<file path="src/rtl/mips_pkg.sv">
// Shared MIPS datapath definitions: pcSel encoding, sequencer FSM states, reset PC.
// With JR_ALIGN_CHECK_EN defined the FSM gains a terminal halt state for misaligned jr.
package mips_pkg;

    // pcSel encoding driven by the main controller.
    localparam logic [1:0] PC_SEQ    = 2'd0;
    localparam logic [1:0] PC_JUMP   = 2'd1;
    localparam logic [1:0] PC_JR     = 2'd2;
    localparam logic [1:0] PC_BRANCH = 2'd3;

    localparam logic [31:0] RESET_PC_DEFAULT = 32'h0000_0000;

    typedef enum logic [1:0] {
        StFetch,
        StWait,
        StIssue
`ifdef JR_ALIGN_CHECK_EN
        ,
        StHalt
`endif
    } seq_state_e;

    // Sign-extended, word-scaled branch displacement.
    function automatic logic [31:0] branch_offset(input logic [15:0] imm);
        return {{14{imm[15]}}, imm, 2'b00};
    endfunction

endpackage

</file>
<file path="src/rtl/pc_sequencer_if.sv">
// Fetch/issue bundle between the PC sequencer (master) and its environment (slave):
// instruction-memory request/response, decode handshake, controller inputs, PC outputs.
// misalign_err exists only with JR_ALIGN_CHECK_EN.
interface pc_sequencer_if;

    logic        imem_req_valid;
    logic        imem_req_ready;
    logic [31:0] imem_req_addr;
    logic        imem_rsp_valid;
    logic [31:0] imem_rsp_data;
    logic        instr_valid;
    logic        instr_ready;
    logic [31:0] instr;
    logic [1:0]  pc_sel;
    logic [31:0] jr_target;
    logic [31:0] pc;
    logic [31:0] pc_plus4;
`ifdef JR_ALIGN_CHECK_EN
    logic        misalign_err;
`endif

    modport master (
`ifdef JR_ALIGN_CHECK_EN
        output misalign_err,
`endif
        output imem_req_valid, imem_req_addr, instr_valid, instr, pc, pc_plus4,
        input  imem_req_ready, imem_rsp_valid, imem_rsp_data, instr_ready, pc_sel, jr_target
    );

    modport slave (
`ifdef JR_ALIGN_CHECK_EN
        input  misalign_err,
`endif
        input  imem_req_valid, imem_req_addr, instr_valid, instr, pc, pc_plus4,
        output imem_req_ready, imem_rsp_valid, imem_rsp_data, instr_ready, pc_sel, jr_target
    );

endinterface

</file>
<file path="src/rtl/next_pc_calc.sv">
// Combinational next-PC target selection from the held PC/instruction and pcSel.
module next_pc_calc
    import mips_pkg::*;
(
    input  logic [31:0] pc_i,
    input  logic [25:0] instr_i,
    input  logic [1:0]  pc_sel_i,
    input  logic [31:0] jr_target_i,
    output logic [31:0] pc_plus4_o,
    output logic [31:0] next_pc_o
);

    logic [31:0] plus4;

    assign plus4      = pc_i + 32'd4;
    assign pc_plus4_o = plus4;

    // Target mux; all arithmetic wraps modulo 2^32.
    always_comb begin
        next_pc_o = plus4;
        case (pc_sel_i)
            PC_SEQ:    next_pc_o = plus4;
            PC_JUMP:   next_pc_o = {plus4[31:28], instr_i, 2'b00};
            PC_JR:     next_pc_o = jr_target_i;
            PC_BRANCH: next_pc_o = plus4 + branch_offset(instr_i[15:0]);
        endcase
    end

endmodule

</file>
<file path="src/rtl/pc_sequencer.sv">
// Instruction-fetch and next-PC sequencer: FETCH -> WAIT -> ISSUE, one outstanding fetch.
// Optional JR_ALIGN_CHECK_EN: a misaligned jr target halts the sequencer until reset.
module pc_sequencer
    import mips_pkg::*;
#(
    parameter int unsigned         ADDR_W   = 32,
    parameter logic [ADDR_W-1:0]   RESET_PC = RESET_PC_DEFAULT
) (
    input  logic           clk,
    input  logic           rst_n,
    pc_sequencer_if.master bus
);

    seq_state_e        state_q, state_d;
    logic [ADDR_W-1:0] pc_q, pc_d;
    logic [31:0]       instr_q, instr_d;
    logic [31:0]       next_pc;
    logic [31:0]       pc_plus4;
`ifdef JR_ALIGN_CHECK_EN
    logic              misalign_q, misalign_d;
`endif

    next_pc_calc u_next_pc_calc (
        .pc_i        (pc_q),
        .instr_i     (instr_q[25:0]),
        .pc_sel_i    (bus.pc_sel),
        .jr_target_i (bus.jr_target),
        .pc_plus4_o  (pc_plus4),
        .next_pc_o   (next_pc)
    );

    // State, PC, held instruction and sticky error registers.
    always_ff @(posedge clk or negedge rst_n) begin
        if (!rst_n) begin
            state_q    <= StFetch;
            pc_q       <= RESET_PC;
            instr_q    <= '0;
`ifdef JR_ALIGN_CHECK_EN
            misalign_q <= 1'b0;
`endif
        end else begin
            state_q    <= state_d;
            pc_q       <= pc_d;
            instr_q    <= instr_d;
`ifdef JR_ALIGN_CHECK_EN
            misalign_q <= misalign_d;
`endif
        end
    end

    // Next-state logic; PC and instruction only move on their own handshakes.
    always_comb begin
        state_d    = state_q;
        pc_d       = pc_q;
        instr_d    = instr_q;
`ifdef JR_ALIGN_CHECK_EN
        misalign_d = misalign_q;
`endif
        case (state_q)
            StFetch: begin
                if (bus.imem_req_ready) begin
                    state_d = StWait;
                end
            end
            StWait: begin
                if (bus.imem_rsp_valid) begin
                    instr_d = bus.imem_rsp_data;
                    state_d = StIssue;
                end
            end
            StIssue: begin
                if (bus.instr_ready) begin
`ifdef JR_ALIGN_CHECK_EN
                    if (bus.pc_sel == PC_JR && bus.jr_target[1:0] != 2'b00) begin
                        misalign_d = 1'b1;
                        state_d    = StHalt;
                    end else begin
                        pc_d    = next_pc;
                        state_d = StFetch;
                    end
`else
                    pc_d    = next_pc;
                    state_d = StFetch;
`endif
                end
            end
`ifdef JR_ALIGN_CHECK_EN
            StHalt: begin
                state_d = StHalt;
            end
`endif
            default: begin
                state_d = StFetch;
            end
        endcase
    end

    // Request valid is forced low while reset is held, even though the state reads FETCH.
    assign bus.imem_req_valid = rst_n && (state_q == StFetch);
    assign bus.imem_req_addr  = pc_q;
    assign bus.instr_valid    = (state_q == StIssue);
    assign bus.instr          = instr_q;
    assign bus.pc             = pc_q;
    assign bus.pc_plus4       = pc_plus4;
`ifdef JR_ALIGN_CHECK_EN
    assign bus.misalign_err   = misalign_q;
`endif

endmodule

</file>
<file path="src/flat_wrapper.sv">
// flat-port wrapper written by rule: the top's interface ports become plain ports
module pc_sequencer_flat import mips_pkg::*;
#(
    parameter int unsigned         ADDR_W   = 32,
    parameter logic [ADDR_W-1:0]   RESET_PC = RESET_PC_DEFAULT
)
  (clk, rst_n, bus_imem_req_valid, bus_imem_req_addr, bus_instr_valid, bus_instr, bus_pc, bus_pc_plus4, bus_imem_req_ready, bus_imem_rsp_valid, bus_imem_rsp_data, bus_instr_ready, bus_pc_sel, bus_jr_target);
  pc_sequencer_if bus_i ();
  input  logic clk;
  input  logic rst_n;
  output wire logic [$bits(bus_i.imem_req_valid)-1:0] bus_imem_req_valid;
  output wire logic [$bits(bus_i.imem_req_addr)-1:0] bus_imem_req_addr;
  output wire logic [$bits(bus_i.instr_valid)-1:0] bus_instr_valid;
  output wire logic [$bits(bus_i.instr)-1:0] bus_instr;
  output wire logic [$bits(bus_i.pc)-1:0] bus_pc;
  output wire logic [$bits(bus_i.pc_plus4)-1:0] bus_pc_plus4;
  input wire logic [$bits(bus_i.imem_req_ready)-1:0] bus_imem_req_ready;
  input wire logic [$bits(bus_i.imem_rsp_valid)-1:0] bus_imem_rsp_valid;
  input wire logic [$bits(bus_i.imem_rsp_data)-1:0] bus_imem_rsp_data;
  input wire logic [$bits(bus_i.instr_ready)-1:0] bus_instr_ready;
  input wire logic [$bits(bus_i.pc_sel)-1:0] bus_pc_sel;
  input wire logic [$bits(bus_i.jr_target)-1:0] bus_jr_target;
  assign bus_imem_req_valid = bus_i.imem_req_valid;
  assign bus_imem_req_addr = bus_i.imem_req_addr;
  assign bus_instr_valid = bus_i.instr_valid;
  assign bus_instr = bus_i.instr;
  assign bus_pc = bus_i.pc;
  assign bus_pc_plus4 = bus_i.pc_plus4;
  assign bus_i.imem_req_ready = bus_imem_req_ready;
  assign bus_i.imem_rsp_valid = bus_imem_rsp_valid;
  assign bus_i.imem_rsp_data = bus_imem_rsp_data;
  assign bus_i.instr_ready = bus_instr_ready;
  assign bus_i.pc_sel = bus_pc_sel;
  assign bus_i.jr_target = bus_jr_target;
  pc_sequencer #(.ADDR_W(ADDR_W), .RESET_PC(RESET_PC)) u_core (.clk(clk), .rst_n(rst_n), .bus(bus_i));
endmodule
</file>
<file path="config.mk">
export PLATFORM = asap7
export DESIGN_NAME = pc_sequencer_flat
export DESIGN_NICKNAME = d
export VERILOG_FILES = /design/src/rtl/mips_pkg.sv /design/src/rtl/pc_sequencer_if.sv /design/src/rtl/next_pc_calc.sv /design/src/rtl/pc_sequencer.sv /design/src/flat_wrapper.sv
export SDC_FILE = /design/constraint.sdc
export NUM_CORES = 1
export LEC_CHECK = 0
export ABC_AREA = 1
export ABC_CLOCK_PERIOD_IN_PS = 680
export BUFFER_PORTS_ARGS = -buffer_cell BUFx2_ASAP7_75t_R
export CORE_ASPECT_RATIO = 0.7
export CORE_MARGIN = 0.5
export CORE_UTILIZATION = 40
export CORNER = TC
export CTS_CLUSTER_DIAMETER = 20
export CTS_CLUSTER_SIZE = 30
export DETAILED_ROUTE_END_ITERATION = 10
export GPL_ROUTABILITY_DRIVEN = 1
export PLACE_DENSITY = 0.62
export SETUP_SLACK_MARGIN = 10.0
export SYNTH_ARGS = -nofsm -noshare
export SYNTH_HDL_FRONTEND = slang
export SYNTH_HIERARCHICAL = 1
export SYNTH_MINIMUM_KEEP_SIZE = 0
export SYNTH_SLANG_ARGS = --single-unit
export TNS_END_PERCENT = 5
</file>
<file path="constraint.sdc">
# times in ps, capacitances in fF
create_clock -name clk -period 680 [get_ports clk]
set_input_delay 136 -clock clk [delete_from_list [all_inputs] [get_ports clk]]
set_output_delay 136 -clock clk [all_outputs]
set_load 0.5 [all_outputs]
</file>
[After elaboration in Yosys (flattened, before gate mapping)]
Cells that the tools add are included.
Widths: inputs -> output; s select.
Word-level totals
  register bits: 66
  bits in latches: 0
  memory bits (writable): 0
  bits in read-only memories: 0
  bits of input ports: 71
  output and inout bits: 130
  word-level logic and storage cells: 24
  memories kept: 0
Operators by class
  add/subtract/negate cells: 2
  multipliers: 0
  div/mod/pow operators: 0
  magnitude comparators: 0
  eq/ne operators: 8
  shifts and indexed selects: 0
  muxes and demuxes: 5
  bitwise operators: 0
  reductions and logical operators: 6
Operators by type and width (count)
  $pmux 32 s4: 1
  $add 32x3->32 const B: 1
  $add 32x32->32: 1
  $eq 2x2->1 const B: 3
  $mux 2: 3
  $pmux 2 s3: 1
  $eq 2x1->1 const B: 2
  $logic_not 2->1: 2
  $ne 2x2->1 const B: 2
  $reduce_and 2->1: 2
  $reduce_and 3->1: 1
  $ne 2x1->1 const B: 1
  $logic_and 1x1->1: 1

[Longest topological paths before layout]
Gate-level depths: netlist of the first run.
  depth in word-level cells: 3
  gate-level depth with buffers: 22
  gate-level depth less buffers: 21

[By module]
Netlist of the first run, hierarchy kept.
Modules (own cells, without submodules)
  pc_sequencer: times used 1, cells an instance 396, area each 70.334 um^2, sequential area each 25.019 um^2
  next_pc_calc: times used 1, cells an instance 712, area each 70.305 um^2, sequential area each 0.000 um^2

[Worst setup path after synthesis of the first run]
No wires, ideal clock.
  path type: reg-to-reg
  start: register u_core.pc_q[2] (netlist: u_core/bus.imem_req_addr[2])
  end: register u_core.pc_q[31] (netlist: u_core/bus.imem_req_addr[31])
  setup time: 21.7 ps
  arrival time: 458.1 ps
  required time: 658.3 ps
  setup slack: 200.3 ps
  cell stages (with the launch flop): 18
  path buffers: 0
  period minus slack after synthesis: 479.7 ps
  cell sequence: DFFASRHQNx1 > INVx1 > NAND2x2 > NOR2x2 > NAND3x2 > NOR2x2 > NAND2x2 > NAND2x1 > NAND3x1 > AOI21x1 > NAND2x1 > NOR2x1 > NAND2x1 > NAND3x1 > AND2x2 > OAI21x1 > NAND3x2 > NAND2x2
Between the ends
  cells in the longest elaborated chain, start to end: 3
RTL lines
  start, declared: line pc_sequencer.sv:15  | logic [ADDR_W-1:0] pc_q, pc_d;
  start signal, assigned: line pc_sequencer.sv:43  | pc_q <= pc_d;
  $add 32x3->32 *: line next_pc_calc.sv:15  | assign plus4 = pc_i + 32'd4;
  $add 32x32->32: line next_pc_calc.sv:25  | PC_BRANCH: next_pc_o = plus4 + branch_offset(instr_i[15:0]);
  $pmux 32 s4 *: line next_pc_calc.sv:21  | case (pc_sel_i)
  net u_core.next_pc[31]: line pc_sequencer.sv:17  | logic [31:0] next_pc;
Mark *: on every way through the listed nets, which the timed path passes. The rest lies on a longest branch.
A chain may end at the register's enable or synchronous reset.

[Worst setup path after layout of the first run]
  start: register u_core.pc_q[2] (netlist: u_core/bus.imem_req_addr[2])
  end: output port bus_pc_plus4[31]
Between the ends
  cells in the longest elaborated chain, start to end: 1
RTL lines
  $add 32x3->32: line next_pc_calc.sv:15
  end, declared: line flat_wrapper.sv:16  | output wire logic [$bits(bus_i.pc_plus4)-1:0] bus_pc_plus4;
No other way between the ends.

==> impl_table.tex, run 1 <==
\begin{tabular}{lr}
\hline
Metric & Value \\
\hline
\multicolumn{2}{l}{\textbf{Outcome}} \\
\quad Run status & finished clean \\
\multicolumn{2}{l}{\textbf{Power}} \\
\quad Worst voltage drop across the vdd grid & roughly 2.9 mV \\
\quad Design internal power & roughly 660 uW \\
\quad Leakage & between 100 and 150 nW \\
\quad Switching share of power & a little under three fifths \\
\quad Power density of the placed cells & 9350 nW/um\^{}2 \\
\quad Share of total power in the clock network & 7.2\% \\
\quad Combinational cell fraction of total power & between 70\% and 80\% \\
\quad Power dissipated by switching net loads & around 800 uW \\
\quad Part of the power in registers & 13.8\% \\
\multicolumn{2}{l}{\textbf{Worst setup path}} \\
\quad RR Endpoint & u\_core/bus.imem\_req\_addr[20] \\
\quad Data required time at the worst endpoint & $\sim$540 ps \\
\quad Worst reg2reg path startpoint & u\_core/bus.imem\_req\_addr[2] \\
\quad Sort of element at the start of the critical path & register \\
\quad Crit Path Class & reg -> out \\
\quad Critical path endpoint category & output pin \\
\quad WP data arrival & roughly 440 ps \\
\quad Critical Path Fanout Max & 10 \\
\quad End point of the critical path & bus\_pc\_plus4[31] \\
\quad Setup crit start & u\_core/bus.imem\_req\_addr[2] \\
\quad Cell depth of the worst flop-to-flop path & 17 \\
\quad Setup slack of the most critical reg-to-reg path & between 100 and 150 ps \\
\multicolumn{2}{l}{\textbf{STA}} \\
\quad RSZ-0062 raised after global routing & no \\
\quad Number of setup violations in the final report & 0 \\
\quad Final Hold Violating Endpoints & 0 \\
\quad Total negative slack for setup checks & 0 ps \\
\quad Transition time at the pin with the least slew margin & roughly 240 ps \\
\quad Fin. max-slew vios & 0 \\
\quad Period minus WS final & 572 ps \\
\quad Fin crit share & around 84\% \\
\quad Achievable clock frequency & about 1.7 GHz \\
\quad Normalized max-slew margin & between 20\% and 30\% \\
\quad Worst setup slack after layout & 108 ps \\
\quad Post-route clock skew & roughly 4.5 ps \\
\multicolumn{2}{l}{\textbf{Floorplanning}} \\
\quad Starting Density & 40.9\% \\
\quad Cell row count & 57 \\
\quad Core area & about 340 um\^{}2 \\
\quad Area of the die & around 390 um\^{}2 \\
\quad Die Wd & around 23 um \\
\quad Die Height & 16.7 um \\
\quad Number of placed I/O pins & 201 \\
\multicolumn{2}{l}{\textbf{Logic synthesis}} \\
\quad Count of warnings emitted by yosys & 34 \\
\quad FF+latch count, synth & 66 \\
\quad Avg Inst Size Synth & between 0.1 and 0.15 um\^{}2 \\
\quad Area share of the largest cell type after synthesis & 17.8\% \\
\quad Top post-synthesis cells by area & DFFASRHQNx1 18\%, NAND3x2 13\%, OAI21x1 11\%, NAND2x1 7.9\%, NAND2x2 7.9\% \\
\quad Seq/Total Area, Yosys & $\sim$18\% \\
\quad Post-Synthesis Cell Area & approximately 140 um\^{}2 \\
\quad Cell variety after synth & 44 \\
\quad Leading area contributor after synthesis & DFFASRHQNx1 \\
\quad Number of instances in the synthesized netlist & $\sim$1100 \\
\multicolumn{2}{l}{\textbf{GRT}} \\
\quad Number of global-route vias before repair & between 9000 and 10000 \\
\quad Global-route wire length before repair & between 5000 and 6000 um \\
\quad Maximum number of pins on one net before global-route repair & 50 \\
\quad Total congestion overflow after global routing & 0 \\
\quad Total global-route track usage & about 11\% \\
\multicolumn{2}{l}{\textbf{Routing}} \\
\quad Detail Route M4 WL & around 420 um \\
\quad 1st-pass router iterations & 4 \\
\quad DRC Markers & 0 \\
\quad Routed vias & 10300 \\
\quad Length of routed wiring on M2 & around 1600 um \\
\quad Detailed-routed wire length on M3 & 1510 um \\
\quad Vias/cell & 7.21 \\
\quad Violation count after the first detailed-route iteration & between 100 and 150 \\
\quad Per-cell routed wire length & roughly 2.5 um \\
\quad Post-detailed-route count of antenna-violating nets & 0 \\
\quad Routed Wire Length & approximately 3600 um \\
\multicolumn{2}{l}{\textbf{Cells and area}} \\
\quad Number of nets in the layout & approximately 1400 \\
\quad Area Overhead vs Synth & 11.4\% \\
\quad Number of standard cells in the final layout excluding fillers & 1432 \\
\quad Filler Cells Inserted & between 1500 and 2000 \\
\quad Antenna diodes & 0 \\
\quad Fraction of final layout cells sized beyond drive strength 1 & between 30\% and 40\% \\
\multicolumn{2}{l}{\textbf{Clock network}} \\
\quad CTS Buf Count & 9 \\
\quad Number of buffers inserted to repair setup after CTS & 0 \\
\quad Clock transition at the registers of the reported paths & 18 ps \\
\quad CTS Buffer Depth & 2 \\
\quad Post-CTS sizing & 0 \\
\quad TritonCTS clock tree & built \\
\quad Cts hold-fix bufs & 0 \\
\quad CTS H-tree depth & 3 \\
\quad Clock Tree Root & BUFx8 \\
\quad Worst-Skew Late Latency & between 50 and 60 ps \\
\quad Number of sinks on the clock net & 66 \\
\multicolumn{2}{l}{\textbf{Placement}} \\
\quad Post-placement setup slack & roughly 130 ps \\
\quad Number of buffer cells added on primary ports & 200 \\
\quad Post-detailed-placement half-perimeter wirelength & 2900 um \\
\quad Cell Count Post-Placement & 1416 \\
\quad Last weighted congestion value of the routability-driven placer & roughly 0.63 \\
\multicolumn{2}{l}{\textbf{Hold path}} \\
\quad Min-delay worst type & reg -> reg \\
\multicolumn{2}{l}{\textbf{Flow run}} \\
\quad Number of max-capacitance violations reported & 0 \\
\hline
\end{tabular}
## per-layer routing
layer	vias up	GRT usage (%)	part of all wire [%]
M1	3820	-	-
M2	5657	28.7	44
M3	702	19.0	42
M4	151	5.31	12
M5	0	1.99	2.6
M6	0	0	0
M7	-	0	0
## cell families (layout without fill, tap and decap cells)
kind of cell	Yosys count	after routing	synth area share, %
simple gates	456	456	42.9
buf+inv	267	412	11.7
compound gates	277	277	22.9
other cells	1	66	0.0311
flops	66	66	17.8
fa+ha+maj	3	3	0.332
xor+xnor	38	38	4.35
## Yosys cell counts
library cell	number
AO21x1	31
AO22x1	12
AOI21x1	62
DFFASRHQNx1	66
NAND3x2	61
NAND2x2	76
BUFx3	7
OA21x2	9
NOR2x2	12
NOR3x1	6
AND2x2	28
AO21x2	1
FAx1	1
AND4x1	3
BUFx8	1
INVx1	180
NAND2x1	127
MAJx2	2
OR2x2	1
INVx3	4
AO221x1	20
AO32x1	7
BUFx4f	3
INVx8	1
AND3x2	1
BUFx2	54
INVx4	1
XNOR2x2	10
TIEHIx1	1
OAI21x1	128
BUFx6f	4
NOR2x1	88
AOI22x1	5
AND3x1	16
BUFx12f	8
OAI22x1	2
OR3x1	5
NAND3x1	31
XOR2x1	1
AND2x4	1
XNOR2x1	1
XOR2x2	26
BUFx4	2
INVx2	2
## worst max-delay path, cell delays in order (launching register included)
cell	delay, ps
DFFASRHQNx1	56
INVx1	33
NAND2x2	34
NOR2x2	38
NAND3x2	49
NOR3x1	39
NAND2x2	31
INVx1	14
AND4x1	20
XOR2x2	39
BUFx2	20
## flip-flops by register name, indices dropped and copies added, names as in the netlist
register / count
u_core/state_q: 2
u_core/bus.instr: 32
u_core/bus.imem_req_addr: 32
## area by class of cell
cell class	instances	area, um^2	share of cell area [%]
multi-input cells	774	99.1	63.2
clock inverters	7	0.860	0.549
inverters	188	8.51	5.43
tie cells	66	2.89	1.84
clock buffers	9	1.57	1.00
flip-flops and latches	66	25.0	16.0
well taps	114	3.32	2.12
repair buffers	208	15.4	9.84
## worst min-delay path by stage
stage / start / cells past startpoint / endpoint / slack (ps)
final: u_core/bus.instr[31] / 3 / u_core/bus.instr[31] / 67
after global routing: u_core/bus.instr[31] / 3 / u_core/bus.instr[31] / 69
after CTS: u_core/bus.instr[31] / 3 / u_core/bus.instr[31] / 67
after detailed placement: u_core/bus.instr[31] / 3 / u_core/bus.instr[31] / 67
after global placement: u_core/bus.instr[31] / 3 / u_core/bus.instr[31] / 67
after floorplan: u_core/bus.instr[31] / 3 / u_core/bus.instr[31] / 65
## through the flow
step / instance area (um^2) / utilization, % / total power, mW / hold WS (ps)
2_1_floorplan: 143 / - / 1.18 / 65.4
3_3_place_gp: 154 / 44.8 / 1.35 / 67.2
3_5_place_dp: 154 / 44.8 / 1.36 / 67.5
4_1_cts: 157 / 45.5 / 1.47 / 67.1
5_1_grt: 157 / 45.5 / 1.53 / 69.3
6_report: 157 / 45.5 / 1.46 / 67.5
## power by group through the flow
stage	Sequential, mW	Clock [mW]	Combinational (mW)
2_1_floorplan	0.200	0	0.984
3_3_place_gp	0.205	0	1.15
3_5_place_dp	0.205	0	1.15
4_1_cts	0.202	0.108	1.16
5_1_grt	0.204	0.112	1.21
6_report	0.202	0.106	1.16
## cells in the final DEF (no fill, tap or decap), types with 26 or more instances in the layout
cell / count
AND2x2: 28
AO21x1: 31
INVx1: 180
NAND3x2: 61
BUFx2: 198
NAND2x1: 127
NAND2x2: 76
XOR2x2: 26
AOI21x1: 62
NAND3x1: 31
NOR2x1: 88
DFFASRHQNx1: 66
TIEHIx1: 66
OAI21x1: 128
No activity file was read; power rests on OpenSTA's default activity.
==> run 2: changes to the inputs <==
- ABC_CLOCK_PERIOD_IN_PS: 680 -> 520
- PLACE_DENSITY: 0.62 -> 0.64
- clock period: 680 -> 520 ps (I/O delays scaled with it)
==> impl_table.tex, run 2 (synthesis gave the netlist of run 1 again) <==
\begin{tabular}{lr}
\hline
Metric & Value \\
\hline
\multicolumn{2}{l}{\textbf{Worst setup path}} \\
\quad Combined buffer and inverter count along the critical path & 3 (unchanged) \\
\quad Critical path endpoint category & register (was output pin) \\
\quad Data required time at the worst endpoint & 556 ps (was 544 ps) \\
\quad Critical Path Fanout Max & 6 (was 10) \\
\quad Critical-path top delay cell & DFFASRHQNx1 (unchanged) \\
\quad Crit Path Class & reg -> reg (was reg -> out) \\
\quad WP data arrival & 535 ps (was 436 ps) \\
\quad Cell breakdown of the critical path & INVx2, NAND2x1, NOR2x2, NAND3x2, NOR2x2, BUFx3, NOR2x2, XOR2x2, NAND2x1, INVx1, NAND2x1, NOR2x1, NAND2x1, NAND3x1, AND2x2, OAI21x1, NAND3x2, NAND2x2 (was INVx1, NAND2x2, NOR2x2, NAND3x2, NOR3x1, NAND2x2, INVx1, AND4x1, XOR2x2, BUFx2) \\
\quad Cell class contributing the biggest share of worst-path delay & simple AND/OR/NAND/NOR gates (unchanged) \\
\quad Cell mode on critical path & NAND2x1 \\
\quad Sort of element at the start of the critical path & register (unchanged) \\
\quad Longest individual stage delay on the worst path & 59 ps (was 56 ps) \\
\multicolumn{2}{l}{\textbf{Cells and area}} \\
\quad Number of nets in the layout & 1440 (was 1385) \\
\quad Number of standard cells in the final layout excluding fillers & 1486 (was 1432) \\
\quad Most frequent cells in the layout & 199 x BUFx2, 171 x INVx1, 128 x OAI21x1, 121 x NAND2x1, 85 x NOR2x1 (was 198 x BUFx2, 180 x INVx1, 128 x OAI21x1, 127 x NAND2x1, 88 x NOR2x1) \\
\quad Antenna diodes & 0 (unchanged) \\
\quad Most common cell after layout, fill and taps aside & BUFx2 (unchanged) \\
\quad Fraction of final layout cells sized beyond drive strength 1 & 38.8\% (was 34.9\%) \\
\quad Filler Cells Inserted & 1892 (was 1829) \\
\quad Area Overhead vs Synth & 15.3\% (was 11.4\%) \\
\multicolumn{2}{l}{\textbf{Power}} \\
\quad Share of total power in the clock network & 6.8\% (was 7.2\%) \\
\quad Leakage & 118 nW (was 108 nW) \\
\quad Power dissipated by switching net loads & 1.07 mW (was 806 uW) \\
\quad Part of the power in registers & 13.4\% (was 13.8\%) \\
\quad Switching share of power & 53.9\% (was 55.0\%) \\
\quad Design internal power & 916 uW (was 658 uW) \\
\quad Combinational cell fraction of total power & 79.8\% (was 78.9\%) \\
\quad Worst voltage drop across the vdd grid & 4.28 mV (was 2.86 mV) \\
\quad Power density of the placed cells & 12200 nW/um\^{}2 (was 9350 nW/um\^{}2) \\
\quad Overall power of the completed layout & 1.99 mW (was 1.46 mW) \\
\multicolumn{2}{l}{\textbf{Hold path}} \\
\quad Min-delay worst type & in -> async (was reg -> reg) \\
\multicolumn{2}{l}{\textbf{Placement}} \\
\quad Post-detailed-placement half-perimeter wirelength & 3000 um (was 2900 um) \\
\quad Cell Count Post-Placement & 1454 (was 1416) \\
\quad Number of buffer cells added on primary ports & 200 (unchanged) \\
\quad Last weighted congestion value of the routability-driven placer & 0.620 (was 0.630) \\
\multicolumn{2}{l}{\textbf{Routing}} \\
\quad Vias/cell & 7.20 (was 7.21) \\
\quad DRC Markers & 0 (unchanged) \\
\quad Length of routed wiring on M2 & 1660 um (was 1560 um) \\
\quad Per-cell routed wire length & 2.51 um (was 2.50 um) \\
\quad Detailed-routed wire length on M3 & 1570 um (was 1510 um) \\
\quad Detail Route M4 WL & 413 um (was 417 um) \\
\quad Violation count after the first detailed-route iteration & 158 (was 145) \\
\quad Post-detailed-route count of antenna-violating nets & 0 (unchanged) \\
\quad 1st-pass router iterations & 4 (unchanged) \\
\quad Routed Wire Length & 3730 um (was 3590 um) \\
\quad Routed vias & 10700 (was 10300) \\
\multicolumn{2}{l}{\textbf{STA}} \\
\quad Transition time at the pin with the least slew margin & 220 ps (was 244 ps) \\
\quad Fin. max-slew vios & 0 (unchanged) \\
\quad Number of setup violations in the final report & 0 (unchanged) \\
\quad Final Hold Violating Endpoints & 0 (unchanged) \\
\quad Fin crit share & between 90\% and 100\% \\
\quad Normalized max-slew margin & 31.4\% (was 23.7\%) \\
\quad Post-route clock skew & 4.45 ps (was 4.48 ps) \\
\quad Period minus WS final & between 400 and 500 ps \\
\quad RSZ-0062 raised after global routing & yes (was no) \\
\quad Achievable clock frequency & 2.00 GHz \\
\quad Total negative slack for setup checks & 0 ps (unchanged) \\
\multicolumn{2}{l}{\textbf{GRT}} \\
\quad Global-route wire length before repair & 5510 um (was 5340 um) \\
\quad Number of global-route vias before repair & 9562 (was 9390) \\
\quad Total congestion overflow after global routing & 0 (unchanged) \\
\quad Maximum number of pins on one net before global-route repair & 48 (was 50) \\
\quad Total global-route track usage & 11.5\% (was 11.1\%) \\
\multicolumn{2}{l}{\textbf{Floorplanning}} \\
\quad Area of the die & 391 um\^{}2 (unchanged) \\
\quad Die Height & 16.7 um (unchanged) \\
\quad Number of placed I/O pins & 201 (unchanged) \\
\quad Core area & 344 um\^{}2 (unchanged) \\
\quad Starting Density & 40.9\% (unchanged) \\
\quad Cell row count & 57 (unchanged) \\
\quad Die Wd & 23.4 um (unchanged) \\
\multicolumn{2}{l}{\textbf{Clock network}} \\
\quad Cts hold-fix bufs & 0 (unchanged) \\
\quad Worst-Skew Late Latency & 57 ps (was 59 ps) \\
\quad Number of sinks on the clock net & 66 (unchanged) \\
\quad CTS H-tree depth & 3 (unchanged) \\
\quad CTS Buf Count & 9 (unchanged) \\
\quad CTS Buffer Depth & 2 (unchanged) \\
\quad Clock transition at the registers of the reported paths & 17 ps (was 18 ps) \\
\quad TritonCTS clock tree & built (unchanged) \\
\quad Clock Tree Root & BUFx8 (unchanged) \\
\multicolumn{2}{l}{\textbf{Flow run}} \\
\quad Number of max-capacitance violations reported & 0 (unchanged) \\
\multicolumn{2}{l}{\textbf{Outcome}} \\
\quad Run status & finished clean (unchanged) \\
\hline
\end{tabular}
-- run 2: path summary, 6_finish.rpt --
path / start / end / slack, ps / depth (start not counted)
worst min register to register: u_core/bus.instr[31] / u_core/bus.instr[31] / 68 / 3
worst max-delay path: u_core/bus.imem_req_addr[4] / u_core/bus.imem_req_addr[28] / 20 / 18
worst min-delay path: rst_n / u_core/bus.imem_req_addr[21] / 65 / 1
min in group clk: bus_imem_req_ready / u_core/state_q[0] / 67 / 3
worst max register to register: u_core/bus.imem_req_addr[4] / u_core/bus.imem_req_addr[28] / 20 / 18
max in group asynchronous: rst_n / u_core/bus.instr[3] / 326 / 2
-- run 2: area by class of cell --
type | count | area [um^2] | area share, %
Clock buffer | 11 | 1.82 | 1.12
Clock inverter | 4 | 0.335 | 0.207
Sequential cell | 66 | 25.0 | 15.4
Tie cell | 66 | 2.89 | 1.78
Tap cell | 114 | 3.32 | 2.05
Inverter | 188 | 8.65 | 5.33
Multi-Input combinational cell | 774 | 99.7 | 61.5
Timing Repair Buffer | 263 | 20.4 | 12.6
-- run 2: power by group through the flow --
stage / Combinational, mW / Sequential, mW / Clock [mW]
2_1_floorplan: 1.29 / 0.261 / 0
3_3_place_gp: 1.55 / 0.268 / 0
3_5_place_dp: 1.55 / 0.269 / 0
4_1_cts: 1.56 / 0.266 / 0.138
5_1_grt: 1.65 / 0.270 / 0.143
6_report: 1.58 / 0.267 / 0.135
-- run 2: worst reg2reg max path: stages (launching register included) --
cell and delay (ps):
DFFASRHQNx1 59, INVx2 18, NAND2x1 23, NOR2x2 31, NAND3x2 37, NOR2x2 33
BUFx3 30, NOR2x2 12, XOR2x2 37, NAND2x1 25, INVx1 18, NAND2x1 24
NOR2x1 24, NAND2x1 20, NAND3x1 15, AND2x2 23, OAI21x1 21, NAND3x2 16
NAND2x2 14
-- run 2: what timing repair did --
action,CTS,global route
pin swaps,0,20
setup endpoints to repair,4,18
setup buffers,0,17
gates resized for setup,1,18
-- run 2: layer usage --
layer  GRT usage (%)  vias up  part of all wire [%]
M6                 0        0                     0
M5              1.96        0                   2.4
M3              19.6      697                    42
M2              30.8     5927                    44
M7                 0        -                     0
M4              4.46      143                    11
M1                 -     3929                     -
-- run 2: metrics by stage --
stage | utilization [%] | hold slack, ps | setup slack [ps] | instance area, um^2
2_1_floorplan | - | 65.4 | 40.3 | 143
3_3_place_gp | 45.8 | 67.4 | 4.89 | 158
3_5_place_dp | 45.8 | 67.5 | 0.150 | 158
4_1_cts | 46.5 | 62.4 | 11.2 | 160
5_1_grt | 47.1 | 63.5 | 4.43 | 162
6_report | 47.1 | 64.9 | 20.3 | 162
==> run 3: changes to the inputs <==
- CELL_PAD_IN_SITES_DETAIL_PLACEMENT: default -> 1
- CELL_PAD_IN_SITES_GLOBAL_PLACEMENT: default -> 1
- PLACE_DENSITY: 0.64 -> 0.78
==> impl_table.tex, run 3 (synthesis gave the netlist of run 1 again) <==
\begin{tabular}{lr}
\hline
Metric & Value \\
\hline
\multicolumn{2}{l}{\textbf{Placement}} \\
\quad Post-detailed-placement half-perimeter wirelength & 3150 um (was 3000 um) \\
\quad Last weighted congestion value of the routability-driven placer & 0.633 (was 0.620) \\
\quad Number of buffer cells added on primary ports & 200 (unchanged) \\
\multicolumn{2}{l}{\textbf{STA}} \\
\quad Normalized max-slew margin & 27.5\% (was 31.4\%) \\
\quad Achievable clock frequency & 1.99 GHz (was 2.00 GHz) \\
\quad Final Hold Violating Endpoints & 0 (unchanged) \\
\quad Hold slack & 64.4 ps (was 64.9 ps) \\
\quad Transition time at the pin with the least slew margin & 232 ps (was 220 ps) \\
\quad Period minus WS final & 502 ps (was 500 ps) \\
\quad Fin crit share & 96.5\% (was 96.1\%) \\
\quad RSZ-0062 raised after global routing & yes (unchanged) \\
\quad Total negative slack for setup checks & 0 ps (unchanged) \\
\quad Fin. max-slew vios & 0 (unchanged) \\
\quad Post-route clock skew & 4.25 ps (was 4.45 ps) \\
\quad Number of setup violations in the final report & 0 (unchanged) \\
\multicolumn{2}{l}{\textbf{GRT}} \\
\quad Maximum number of pins on one net before global-route repair & 48 (unchanged) \\
\quad Global-route wire length before repair & 5820 um (was 5510 um) \\
\quad GRT M2 Usage & 30.9\% (was 30.8\%) \\
\quad M3 Resource Use GR & 21.3\% (was 19.6\%) \\
\quad Number of global-route vias before repair & 10100 (was 9562) \\
\quad Total congestion overflow after global routing & 0 (unchanged) \\
\quad Total global-route track usage & 12.1\% (was 11.5\%) \\
\quad M4 Track Usage GR & 5.01\% (was 4.46\%) \\
\quad Top Usage Layer GRT & M2 (unchanged) \\
\multicolumn{2}{l}{\textbf{Worst setup path}} \\
\quad Data required time at the worst endpoint & 570 ps (was 556 ps) \\
\quad Sort of element at the start of the critical path & register (unchanged) \\
\quad Setup crit start & u\_core/bus.imem\_req\_addr[3] (was u\_core/bus.imem\_req\_addr[4]) \\
\quad Critical Path Fanout Max & 7 (was 6) \\
\quad Critical path endpoint category & register (unchanged) \\
\quad Critical-path top delay cell & DFFASRHQNx1 (unchanged) \\
\quad Worst reg2reg path startpoint & u\_core/bus.imem\_req\_addr[3] (was u\_core/bus.imem\_req\_addr[4]) \\
\quad WP data arrival & 552 ps (was 535 ps) \\
\quad Crit Path Class & reg -> reg (unchanged) \\
\quad Longest individual stage delay on the worst path & 59 ps (about the same) \\
\quad Cell breakdown of the critical path & INVx2, NAND2x2, NOR2x2, NAND2x2, BUFx3, XNOR2x2, XOR2x2, NAND2x1, INVx1, NAND2x1, NOR2x1, OAI21x1, NOR2x1, NOR2x1, XNOR2x2, AO21x1, NAND3x2, NAND2x2 (was INVx2, NAND2x1, NOR2x2, NAND3x2, NOR2x2, BUFx3, NOR2x2, XOR2x2, NAND2x1, INVx1, NAND2x1, NOR2x1, NAND2x1, NAND3x1, AND2x2, OAI21x1, NAND3x2, NAND2x2) \\
\multicolumn{2}{l}{\textbf{Clock network}} \\
\quad CTS H-tree depth & 3 (unchanged) \\
\quad Worst-Skew Late Latency & 58 ps (was 57 ps) \\
\quad Clock transition at the registers of the reported paths & 15 ps (was 17 ps) \\
\quad TritonCTS clock tree & built (unchanged) \\
\quad Number of sinks on the clock net & 66 (unchanged) \\
\quad CTS Buffer Depth & 2 (unchanged) \\
\quad Cts hold-fix bufs & 0 (unchanged) \\
\quad CTS Buf Count & 9 (unchanged) \\
\quad Clock Tree Root & BUFx8 (unchanged) \\
\multicolumn{2}{l}{\textbf{Routing}} \\
\quad Routed Wire Length & 3890 um (was 3730 um) \\
\quad Post-detailed-route count of antenna-violating nets & 0 (unchanged) \\
\quad Vias/cell & 7.30 (was 7.20) \\
\quad Per-cell routed wire length & 2.62 um (was 2.51 um) \\
\quad Violation count after the first detailed-route iteration & 210 (was 158) \\
\quad 1st-pass router iterations & 4 (unchanged) \\
\quad Routed vias & 10800 (was 10700) \\
\quad DRC Markers & 0 (unchanged) \\
\multicolumn{2}{l}{\textbf{Cells and area}} \\
\quad Antenna diodes & 0 (unchanged) \\
\quad Number of nets in the layout & 1438 (was 1440) \\
\quad Area Overhead vs Synth & 15.4\% (was 15.3\%) \\
\quad Most frequent cells in the layout & 199 x BUFx2, 174 x INVx1, 128 x OAI21x1, 120 x NAND2x1, 84 x NOR2x1 (was 199 x BUFx2, 171 x INVx1, 128 x OAI21x1, 121 x NAND2x1, 85 x NOR2x1) \\
\quad Filler Cells Inserted & 2349 (was 1892) \\
\quad Most common cell after layout, fill and taps aside & BUFx2 (unchanged) \\
\quad Fraction of final layout cells sized beyond drive strength 1 & 38.7\% (was 38.8\%) \\
\multicolumn{2}{l}{\textbf{Power}} \\
\quad Power density of the placed cells & 12400 nW/um\^{}2 (was 12200 nW/um\^{}2) \\
\quad Worst voltage drop across the vdd grid & 4.88 mV (was 4.28 mV) \\
\quad Leakage & 118 nW (about the same) \\
\quad Overall power of the completed layout & 2.01 mW (was 1.99 mW) \\
\multicolumn{2}{l}{\textbf{Hold path}} \\
\quad Min-delay worst type & in -> async (unchanged) \\
\multicolumn{2}{l}{\textbf{Floorplanning}} \\
\quad Cell row count & 57 (unchanged) \\
\quad Number of placed I/O pins & 201 (unchanged) \\
\quad Die Height & 16.7 um (unchanged) \\
\quad Area of the die & 391 um\^{}2 (unchanged) \\
\quad Core area & 344 um\^{}2 (unchanged) \\
\quad Die Wd & 23.4 um (unchanged) \\
\quad Starting Density & 40.9\% (unchanged) \\
\multicolumn{2}{l}{\textbf{Flow run}} \\
\quad Number of max-capacitance violations reported & 0 (unchanged) \\
\multicolumn{2}{l}{\textbf{Outcome}} \\
\quad Run status & finished clean (unchanged) \\
\hline
\end{tabular}
run 3: cell count changes in the layout (fill, tap and decap cells not counted), sizes merged:
cell  previous run  this run
INV            192       191
run 3: metrics by stage:
step	utilization (%)	cell area (um^2)	worst slack, ps	std cells
floorplan	-	143	40.3	1173
finish	47.2	162	18.0	1485
global placement	45.8	157	12.4	1451
global route	47.2	162	0.593	1485
CTS	46.6	160	6.86	1470
detailed placement	45.8	157	5.10	1451
run 3: what timing repair did:
item,in CTS,in global routing
pin swaps,1,25
setup buffers,3,15
endpoints found under the setup margin,4,22
resized for setup,0,17
run 3: final cells by class:
cell class | instances | area (um^2) | share of cell area, %
well taps | 114 | 3.32 | 2.05
flip-flops and latches | 66 | 25.0 | 15.4
inverters | 188 | 8.60 | 5.30
clock buffers | 13 | 2.17 | 1.34
repair buffers | 261 | 20.4 | 12.5
multi-input cells | 774 | 99.7 | 61.4
clock inverters | 3 | 0.262 | 0.162
tie cells | 66 | 2.89 | 1.78
run 3: layer usage:
| metal | vias to the layer above | wire, um |
|---|---|---|
| M3 | 740 | 1670 |
| M7 | - | 0 |
| M6 | 0 | 0 |
| M4 | 133 | 441 |
| M5 | 0 | 101 |
| M1 | 3930 | - |
| M2 | 6043 | 1670 |
run 3: power by group:
part	switching, mW	leakage (nW)	internal, mW
sequential	0.0274	10.9	0.239
combinational	0.990	104	0.604
clock	0.0666	3.24	0.0826
run 3: final timing paths:
| path | endpoint | slack, ps | depth (start not counted) |
|---|---|---|---|
| min reg2reg | u_core/bus.instr[31] | 68 | 3 |
| max reg2reg | u_core/bus.imem_req_addr[20] | 18 | 18 |
| min | u_core/bus.imem_req_addr[19] | 64 | 1 |
| min in group clk | u_core/state_q[0] | 65 | 3 |
| max in group asynchronous | u_core/bus.imem_req_addr[28] | 330 | 2 |
| max | u_core/bus.imem_req_addr[20] | 18 | 18 |
run 3: critical path, delay by kind of cell (launching register included):
kind / cells / cell delay (ps)
buffers and inverters: 3 / 51
and+or+nand+nor: 10 / 210
xor gates and xnor gates: 3 / 114
DFF: 1 / 59
AOI/OAI and AO/OA: 2 / 52
